--- config.mk ---
export PLATFORM = ihp-sg13g2
export DESIGN_NAME = vedic_4bit_multi
export DESIGN_NICKNAME = d
export VERILOG_FILES = /design/src/rtl/vedic_4bit_multi.sv
export SDC_FILE = /design/constraint.sdc
export NUM_CORES = 1
export LEC_CHECK = 0
export ABC_AREA = 1
export BUFFER_PORTS_ARGS = -buffer_cell sg13g2_buf_4
export CAP_MARGIN = 10
export CORE_AREA = 30 30 93 96
export CTS_BUF_LIST = sg13g2_buf_8
export CTS_CLUSTER_DIAMETER = 100
export DETAILED_ROUTE_END_ITERATION = 10
export DIE_AREA = 0 0 123 126
export PLACE_DENSITY = 0.51
export REMOVE_ABC_BUFFERS = 1
export SETUP_SLACK_MARGIN = 0.2
export SYNTH_ARGS = -nofsm -noshare
export SYNTH_HDL_FRONTEND = slang
export SYNTH_SLANG_ARGS = --single-unit
--- constraint.sdc ---
create_clock -name clk -period 1.4 [get_ports clk]
set_input_delay 0.14 -clock clk [delete_from_list [all_inputs] [get_ports clk]]
set_output_delay 0.14 -clock clk [all_outputs]
set_load 0.005 [all_outputs]
--- src/rtl/vedic_4bit_multi.sv ---
// vedic_4bit_multi: registered 4x4 unsigned multiplier on the Vedic Urdhva-Tiryagbhyam structure.
// Define VEDIC_INPUT_REG_EN to add an operand register stage (latency 2 instead of 1).
module vedic_4bit_multi (
    input  logic       clk,
    input  logic       rst,
    input  logic [3:0] a,
    input  logic [3:0] b,
    input  logic       in_valid,
    output logic [7:0] p,
    output logic       out_valid
);

    // Returns {carry, sum}.
    function automatic logic [1:0] half_add(input logic x, input logic y);
        return {x & y, x ^ y};
    endfunction

    function automatic logic [3:0] vedic_2x2(input logic [1:0] x, input logic [1:0] y);
        logic [1:0] ha_lo;
        logic [1:0] ha_hi;
        ha_lo = half_add(x[1] & y[0], x[0] & y[1]);
        ha_hi = half_add(x[1] & y[1], ha_lo[1]);
        return {ha_hi, ha_lo[0], x[0] & y[0]};
    endfunction

    // Ripple-carry chain of full adders; the final carry is never needed since the product fits in 8 bits.
    function automatic logic [5:0] rca6(input logic [5:0] x, input logic [5:0] y);
        logic [5:0] sum;
        logic       carry;
        carry = 1'b0;
        for (int i = 0; i < 6; i++) begin
            sum[i] = x[i] ^ y[i] ^ carry;
            carry  = (x[i] & y[i]) | (carry & (x[i] ^ y[i]));
        end
        return sum;
    endfunction

    logic [3:0] mult_a;
    logic [3:0] mult_b;
    logic       mult_valid;

`ifdef VEDIC_INPUT_REG_EN
    logic [3:0] a_q;
    logic [3:0] b_q;
    logic       valid_q;

    always_ff @(posedge clk or posedge rst) begin
        if (rst) begin
            a_q     <= 4'h0;
            b_q     <= 4'h0;
            valid_q <= 1'b0;
        end else begin
            a_q     <= a;
            b_q     <= b;
            valid_q <= in_valid;
        end
    end

    assign mult_a     = a_q;
    assign mult_b     = b_q;
    assign mult_valid = valid_q;
`else
    assign mult_a     = a;
    assign mult_b     = b;
    assign mult_valid = in_valid;
`endif

    logic [3:0] q0;
    logic [3:0] q1;
    logic [3:0] q2;
    logic [3:0] q3;
    logic [5:0] s1;
    logic [5:0] s2;
    logic [5:0] s3;
    logic [7:0] product;

    assign q0 = vedic_2x2(mult_a[1:0], mult_b[1:0]);
    assign q1 = vedic_2x2(mult_a[3:2], mult_b[1:0]);
    assign q2 = vedic_2x2(mult_a[1:0], mult_b[3:2]);
    assign q3 = vedic_2x2(mult_a[3:2], mult_b[3:2]);

    // Cross terms are weighted by 4, q3 by 16, q0 low bits pass straight through.
    assign s1      = rca6({2'b00, q1}, {2'b00, q2});
    assign s2      = rca6(s1, {4'b0000, q0[3:2]});
    assign s3      = rca6({q3, 2'b00}, s2);
    assign product = {s3, q0[1:0]};

    always_ff @(posedge clk or posedge rst) begin
        if (rst) begin
            p         <= 8'h00;
            out_valid <= 1'b0;
        end else begin
            p         <= product;
            out_valid <= mult_valid;
        end
    end

endmodule

==> results of run 1 <==
==> area by class of cell <==
class / instances / area share [%]
Clock buffer: 3 / 3.60
Inverter: 11 / 3.23
Timing Repair Buffer: 44 / 31.5
Sequential cell: 9 / 22.4
Multi-Input combinational cell: 71 / 39.0
Clock inverter: 1 / 0.277
==> logic make-up after synthesis <==
group                     after synthesis  share of synthesized area [%]
buffers and inverters                  11                           4.96
AOI/OAI and AO/OA                      10                           9.49
xor gates and xnor gates               16                           18.7
and+or+nand+nor                        45                           31.4
DFF                                     9                           35.5
==> metal layers <==
layer / track usage [%] / up-vias
Metal1: - / 387
Metal2: 6.69 / 310
Metal3: 4.03 / 18
Metal4: 0 / 0
Metal5: 0 / -
==> synthesized netlist by cell type (all sizes together) <==
cell,n,share of area [%]
nand3,5,3.6
inv,11,5.0
a21oi,6,6.6
xor2,6,7.0
o21ai,4,2.9
nor2b,2,1.5
and3,1,1.0
nand2,24,16
nor3,2,1.5
or2,1,0.73
xnor2,10,12
dfrbpq,9,35
nor2,10,6.7
==> sequential cells by signal, summed over array words and instances (netlist names) <==
name	flops
out_valid	1
p	8
==> report_power, final <==
| part | switching (W) | internal [W] | total (W) |
|---|---|---|---|
| registers | 0.00000641 | 0.000393 | 0.000400 |
| clock network | 0.0000634 | 0.000159 | 0.000223 |
| logic | 0.0000958 | 0.000133 | 0.000229 |
| total | 0.000166 | 0.000686 | 0.000851 |
==> stage by stage <==
| stage | cells | cell area (um2) |
|---|---|---|
| finish | 139 | 1970 |
| floorplan | 91 | 1240 |
| detailed placement | 116 | 1560 |
| global placement | 116 | 1560 |
| global route | 139 | 1970 |
| CTS | 136 | 1920 |
==> worst paths after layout <==
check                      slack, ns        end  startpoint
max                             0.13       p[7]        a[1]
min                             0.10  out_valid    in_valid
max in group asynchronous       0.91       p[1]         rst
min in group asynchronous       0.30       p[7]         rst
==> repair_timing <==
item	in CTS	in global routing
resized for setup	16	3
setup endpoints to repair	3	5
pin swaps	21	11
setup buffers	16	3
==> run metrics, run 1 <==
status=completed; CP max FO=4; fraction of layout cells with a size suffix above 1=33.8%; sequential cell area=441 um2; Boundary Pins=20; Mapped Cells=91; Maximum Capacitance Violations=0; Global Route Usage Sum=2.60%; Tightest Pin Transition=0.193 ns; Residual DRC=0; delay-heaviest family, CP=simple AND/OR/NAND/NOR gates; instance count on the critical path=14; vias in the first global route=725; Diodes inserted=0; worst setup margin=0.127 ns; crit path cell chain=buf_8 > nand2_2 > xnor2_1 > buf_1 > nor2_2 > a21oi_2 > xnor2_1 > nor2_2 > nand2_2 > a21oi_2 > inv_2 > o21ai_1 > nand2_1 > nand2_1; port bufs=19; f_max=786 MHz; first-pass GRT wire length=4490 um; Die Ht=approximately 130 um; CTS buffer count=3; max-fanout violation count=0; Ys Warns=1; Detailed Route Iter0 Violations=20; routability cong.=0.508; Clock Path Buffers=2; post-synthesis sequential area ratio=35.5%; Final Util=roughly half; Hold Buf Count CTS=0; DR top layer=Metal4; largest stage delay on the critical path=approximately 0.17 ns; syn avg cell area=around 14 um2; post-synth cell types=17; Req. time, crit path=approximately 1.4 ns; fin crit share=90.9%; Root Buffer=buf_8; largest net degree at the start of global routing=6; Via-to-Cell Ratio=a little over 5; Multi-input gate area=766 um2; length of routed wiring on Metal2=1440 um; RSZ-0062 raised after global routing=yes; max-slew violation count=0; Synth Register Bits=9; routed via count=between 700 and 800; commonest non-fill, non-tap cell in the layout=buf_1; PwrDens=433 nW/um2; worst min path class=primary input to flop; setup TNS=0 ns; Critical path buffers and inverters=3; cell with the largest stage delay on the worst path=xnor2_1; FP Rows=17; Max VDD drop=1280 uV; most frequent cells in the layout=buf_1, nand2_1, nand2_2; Startpoint Class=primary input; Die Wd=123 um; worst rel slew slack=92.3%; Fillers=249; area delta synth->final=58.1%; PnR Total Power=approximately 0.00085 W; CTS sink count=9; synthesized area=about 1200 um2; endpoint class of the critical path=flop; Core ar.=4010 um2; Metal4 wire length=85 um; num tapcells=0; H-tree lvl count=1; CTS tree=done; initial antenna violation count=0; Worst-path clk slew=approximately 0.020 ns; WP data arrival=1.28 ns; hold slack=between 0.1 and 0.15 ns; Initial Util=31.0%; pre-CTS setup slack=-0.0153 ns; drt first pass iters=4; Post-Route WL=2760 um; post-route minimum period=1.27 ns; Hold Fails Final Rpt=0; GRT overflow=0; Crit Path Class=primary input to flop; Routed Antenna Nets=0; Metal3 wire len=1230 um; hold path depth=1; endpoints failing setup=0; Die Footprint=between 15000 and 20000 um2; post-DP HPWL=2040 um; WL/cell=19.9 um; Final nets=151; Leakage Power=142 nW
Note: power is estimated with default switching activity, not from simulation.
==> inputs of run 2 (changes only) <==
--- a/config.mk
+++ b/config.mk
@@ -5,15 +5,14 @@
 export SDC_FILE = /design/constraint.sdc
 export NUM_CORES = 1
 export LEC_CHECK = 0
-export ABC_AREA = 1
 export BUFFER_PORTS_ARGS = -buffer_cell sg13g2_buf_4
 export CAP_MARGIN = 10
-export CORE_AREA = 30 30 93 96
+export CORE_MARGIN = 30
+export CORE_UTILIZATION = 35
 export CTS_BUF_LIST = sg13g2_buf_8
 export CTS_CLUSTER_DIAMETER = 100
 export DETAILED_ROUTE_END_ITERATION = 10
-export DIE_AREA = 0 0 123 126
-export PLACE_DENSITY = 0.51
+export PLACE_DENSITY = 0.53
 export REMOVE_ABC_BUFFERS = 1
 export SETUP_SLACK_MARGIN = 0.2
 export SYNTH_ARGS = -nofsm -noshare
==> run 2 against run 1 <==
Combinational power grew 5%. Via count grew 36%. Utilization grew 2.5 points. Total power grew 0.67%. Area after synthesis grew 26%. Non-clock buffer count grew 5.
==> run metrics, run 2 <==
hold slack=0.106 ns (+0.00124 ns); Via-to-Cell Ratio=5.83 (+13%); setup TNS=0 ns (unchanged); area delta synth->final=40.1%; Global Route Usage Sum=2.79% (+0.19 points); Req. time, crit path=1.39 ns (-0.02 ns); worst rel slew slack=88.0% (-4.3 points); Residual DRC=0 (unchanged); worst min path class=primary input to flop; PwrDens=391 nW/um2 (-9.8%); hold_sp=in_valid; Initial Util=36.8% (+5.8 points); RSZ-0062 raised after global routing=yes; Fillers=258 (+3.6%); post-synth cell types=27 (+10); routability cong.=0.486 (-4.2%); placed cell areas=1870 um2 (+19%); Diodes inserted=0 (unchanged); most frequent cell after synthesis=nand2_1; Die Ht=127 um (+0.70%); CTS sink count=9 (unchanged); drt first pass iters=4 (unchanged); first-pass GRT wire length=5090 um (+13%); post-DP HPWL=2790 um (+37%); Final nets=179 (+19%); Tightest Pin Transition=0.302 ns (+0.108 ns); CTS buffer count=3 (unchanged); post-synthesis sequential area ratio=28.2% (-7.3 points); Startpoint Class=primary input; max reg flops=8 (unchanged); CP max FO=5 (+1); largest net degree at the start of global routing=9 (+3); Hold Fails Final Rpt=0 (unchanged); status=completed; Post-synth top cells=nand2_1, a21oi_1, nor2_1; Mapped Cells=118 (+30%); CTS tree=done; largest stage delay on the critical path=0.17 ns (about the same); placed cells=146 (+26%); Synth Register Bits=9 (unchanged); Boundary Pins=20 (unchanged); initial antenna violation count=0 (unchanged); routed via count=973 (+36%); Ys Warns=1 (unchanged); most frequent cells in the layout=buf_1, nand2_1, buf_4; Multi-input gate area=1070 um2 (+40%); max-slew violation count=0 (unchanged); Detailed Route Iter0 Violations=72 (+260%); Core ar.=4260 um2 (+6.2%); GRT overflow=0 (unchanged); Synth area leader=dfrbpq_1; FP Rows=17 (unchanged); Top Registers=p x8, out_valid x1; Routed Antenna Nets=0 (unchanged); Top FF cell, synth=dfrbpq_1; most flop-heavy register=p; vias in the first global route=859 (+18%); Max VDD drop=1040 uV (-19%); syn avg cell area=13.3 um2 (-2.8%); commonest non-fill, non-tap cell in the layout=buf_1; endpoint class of the critical path=flop; num tapcells=0 (unchanged); cell with the largest stage delay on the worst path=xor2_1; fin cells=167 (+20%); crit path launch=b[1]; Hold Buf Count CTS=0 (unchanged); Post-Route WL=3650 um (+32%); Die Wd=127 um (+3.2%); fin area=2190 um2 (+12%); Maximum Capacitance Violations=0 (unchanged); WL/cell=21.8 um (+9.9%); f_max=828 MHz (+5.4%); port bufs=19 (unchanged); Worst-path clk slew=0.02 ns (about the same); sequential cell area=441 um2 (unchanged); synth top area cells=dfrbpq_1, nand2_1, xnor2_1; post-route minimum period=1.21 ns (-0.0657 ns); fraction of layout cells with a size suffix above 1=20.4% (-13 points); Crit Path Class=primary input to flop; endpoints failing setup=0 (unchanged); synthesized area=1570 um2 (+26%); Root Buffer=buf_8; fin crit share=86.2% (-4.7 points); Clock Path Buffers=2 (unchanged); Die Footprint=16100 um2 (+3.9%); crit path cell chain=buf_4 > nand2_2 > buf_1 > xor2_1 > a21oi_1 > o21ai_1 > nand3_1 > a22oi_1 > xnor2_1; Yosys top cell area share=28.2% (-7.3 points); Leakage Power=144 nW (+1.4%); H-tree lvl count=1 (unchanged); max-fanout violation count=0 (unchanged); WP data arrival=1.20 ns (-0.08 ns)
[run 2: changes by cell type after synthesis, sizes merged, moves of 4 or more]
cell	before	now
inv	11	2
a21oi	6	12
o21ai	4	9
a221oi	0	4
and2	0	4
buf	0	4
[run 2: per-layer routing]
layer   track usage, %  vias up  wire length [um]
Metal1               -      515                 -
Metal2            7.31      433              1960
Metal3            4.20       25              1560
Metal4               0        0               121
Metal5               0        -                 0
[run 2: timing repair]
item | in CTS | in global routing
endpoints found under the setup margin | 1 | 3
resized for setup | 0 | 13
setup buffers | 2 | 15
pin swaps | 1 | 14
[run 2: path summary, 6_finish.rpt]
kind | end | cells after the start
min in group asynchronous | p[2] | 2
max in group asynchronous | p[4] | 3
setup / recovery | p[5] | 9
hold / removal | out_valid | 1
[run 2: through the flow]
stage / setup WS, ns / util (%) / power, W
after CTS: 0.211 / 46.0 / 0.000834
after detailed placement: 0.0550 / 43.8 / 0.000609
final: 0.193 / 51.5 / 0.000857
after global routing: 0.130 / 51.5 / 0.000889
after global placement: 0.0994 / 43.8 / 0.000608
after floorplan: 0.145 / - / 0.000505
[run 2: critical path: cells and delay by family]
kind	cells	cell delay, ns
compound gates	3	0.44
buf+inv	2	0.16
xor+xnor	2	0.28
simple gates	2	0.18
[run 2: kinds of logic after synthesis]
logic type | count (synthesis) | synth area share, %
AND/OR/NAND/NOR | 60 | 33.1
AO/OA/AOI/OAI | 26 | 16.9
XOR/XNOR | 14 | 13.0
flip-flops | 9 | 28.2
buffers and inverters | 6 | 5.21
multiplexers | 3 | 3.59
[run 2: layout make-up]
type                    count  share of cell area, %
multi-input cells         103                   48.8
inverters                   2                  0.496
clock buffers               3                   3.23
flip-flops and latches      9                   20.1
clock inverters             1                  0.248
repair buffers             49                   27.1
[run 2: where the power goes]
group	switching, W	total (W)	internal (W)
clock	0.0000624	0.000222	0.000159
sequential	0.00000592	0.000394	0.000389
combinational	0.000111	0.000241	0.000129
total	0.000180	0.000857	0.000677
==> inputs of run 3 (changes only) <==
--- a/config.mk
+++ b/config.mk
@@ -7,12 +7,14 @@
 export LEC_CHECK = 0
 export BUFFER_PORTS_ARGS = -buffer_cell sg13g2_buf_4
 export CAP_MARGIN = 10
+export CELL_PAD_IN_SITES_DETAIL_PLACEMENT = 0
+export CELL_PAD_IN_SITES_GLOBAL_PLACEMENT = 1
 export CORE_MARGIN = 30
 export CORE_UTILIZATION = 35
 export CTS_BUF_LIST = sg13g2_buf_8
 export CTS_CLUSTER_DIAMETER = 100
 export DETAILED_ROUTE_END_ITERATION = 10
-export PLACE_DENSITY = 0.53
+export PLACE_DENSITY = 0.67
 export REMOVE_ABC_BUFFERS = 1
 export SETUP_SLACK_MARGIN = 0.2
 export SYNTH_ARGS = -nofsm -noshare
==> run 3 against run 2 <==
Critical path depth stayed put. Hold slack hardly changed. Highest routed layer unchanged. Via count is 1.0% lower. Count of clock-buffer cells in the layout stayed put. Die area stayed put.
==> run metrics, run 3 (synthesized netlist as in run 2, its figures left out) <==
commonest non-fill, non-tap cell in the layout=buf_1; max reg flops=8 (unchanged); Post-Route WL=3550 um (-2.6%); Global Route Usage Sum=3.03% (+0.24 points); Worst-path clk slew=0.02 ns (about the same); Die Ht=127 um (unchanged); post-DP HPWL=2910 um (+4.1%); Residual DRC=0 (unchanged); WP data arrival=1.15 ns (-0.05 ns); Metal4 wire length=49 um (-60%); fin crit share=82.6% (-3.6 points); Diodes inserted=0 (unchanged); setup TNS=0 ns (unchanged); Die Wd=127 um (unchanged); worst rel slew slack=86.0% (-2.0 points); Maximum Capacitance Violations=0 (unchanged); length of routed wiring on Metal2=1950 um (-0.56%); post-route minimum period=1.16 ns (-0.0502 ns); Leakage Power=143 nW (-0.27%); hold path depth=1 (unchanged); max-fanout violation count=0 (unchanged); first-pass GRT wire length=5540 um (+8.8%); most flop-heavy register=p; Core ar.=4260 um2 (unchanged); num tapcells=0 (unchanged); FP Rows=17 (unchanged); Clock Path Buffers=2 (unchanged); Req. time, crit path=1.39 ns (about the same); H-tree lvl count=1 (unchanged); largest net degree at the start of global routing=9 (unchanged); f_max=864 MHz (+4.3%); placed cell areas=1870 um2 (unchanged); fraction of layout cells with a size suffix above 1=25.6% (+5.3 points); routed via count=963 (-1.0%); max-slew violation count=0 (unchanged); endpoint class of the critical path=flop; Tightest Pin Transition=0.350 ns (+0.0489 ns); routability cong.=0.498 (+2.3%); Final nets=172 (-3.9%); vias in the first global route=957 (+11%); port bufs=19 (unchanged); Die Footprint=16100 um2 (unchanged); fin area=2170 um2 (-1.1%); Routed Antenna Nets=0 (unchanged); CP max FO=6 (+1); initial antenna violation count=0 (unchanged); most frequent cells in the layout=buf_1, nand2_1, buf_8, buf_4; GRT overflow=0 (unchanged); drt first pass iters=4 (unchanged); Metal3 wire len=1550 um (-0.83%); CTS buffer count=3 (unchanged); status=completed; Top Registers=p x8, out_valid x1; Startpoint Class=primary input; Crit Path Class=primary input to flop; PwrDens=398 nW/um2 (+1.8%); Root Buffer=buf_8; WL/cell=22.2 um (+1.6%); Via-to-Cell Ratio=6.02 (+3.3%); Boundary Pins=20 (unchanged); Initial Util=36.8% (unchanged); worst min path class=primary input to flop; Fillers=274 (+6.2%); CTS tree=done; endpoints failing setup=0 (unchanged); CTS sink count=9 (unchanged); area delta synth->final=38.6%; Hold Fails Final Rpt=0 (unchanged); Max VDD drop=1260 uV (+21%); RSZ-0062 raised after global routing=yes; Detailed Route Iter0 Violations=37 (-49%)
==> run 3: area by class of cell <==
| cell class | count | area (um2) | share of cell area (%) |
|---|---|---|---|
| sequential | 9 | 441 | 20.3 |
| inverter | 2 | 10.9 | 0.502 |
| clock buffer | 3 | 70.8 | 3.26 |
| timing repair buffer | 42 | 559 | 25.8 |
| multi-input combinational | 103 | 1080 | 49.9 |
| clock inverter | 1 | 5.44 | 0.251 |
==> run 3: worst paths after layout <==
path | from | to
worst min-delay path | in_valid | out_valid
worst max-delay path | b[2] | p[5]
min in group asynchronous | rst | out_valid
max in group asynchronous | rst | p[4]
==> run 3: power breakdown <==
group	internal (W)	total (W)	switching [W]
registers	0.000389	0.000395	0.00000599
clock network	0.000159	0.000224	0.0000642
logic	0.000131	0.000245	0.000113
==> run 3: metrics by stage <==
step | utilization [%] | power (W) | worst slack [ns] | instances | hold slack [ns]
global placement | 43.8 | 0.000607 | 0.0906 | 146 | 0.233
finish | 51.0 | 0.000863 | 0.243 | 160 | 0.106
detailed placement | 43.8 | 0.000610 | 0.0795 | 146 | 0.233
floorplan | - | 0.000505 | 0.145 | 114 | 0.172
CTS | 45.6 | 0.000834 | 0.207 | 150 | 0.103
global route | 51.0 | 0.000902 | 0.153 | 160 | 0.102
==> run 3: per-layer routing <==
layer	part of all wire, %	GRT usage [%]
Metal2	55	7.71
Metal3	44	4.74
Metal4	1.4	0
Metal5	0	0
==> run 3: worst max-delay path, cell delays in order <==
cell     delay, ns
buf_8         0.06
nand2_1       0.10
nor2b_1       0.18
xnor2_1       0.18
buf_1         0.11
o21ai_1       0.05
nand3_1       0.11
a22oi_1       0.11
xnor2_1       0.10
==> run 3: what timing repair did <==
item / 4_1_cts / 5_1_grt
endpoints found under the setup margin: 0 / 3
gates resized for setup: 0 / 22
setup buffers: 0 / 10
hold buffers: 0 / 0
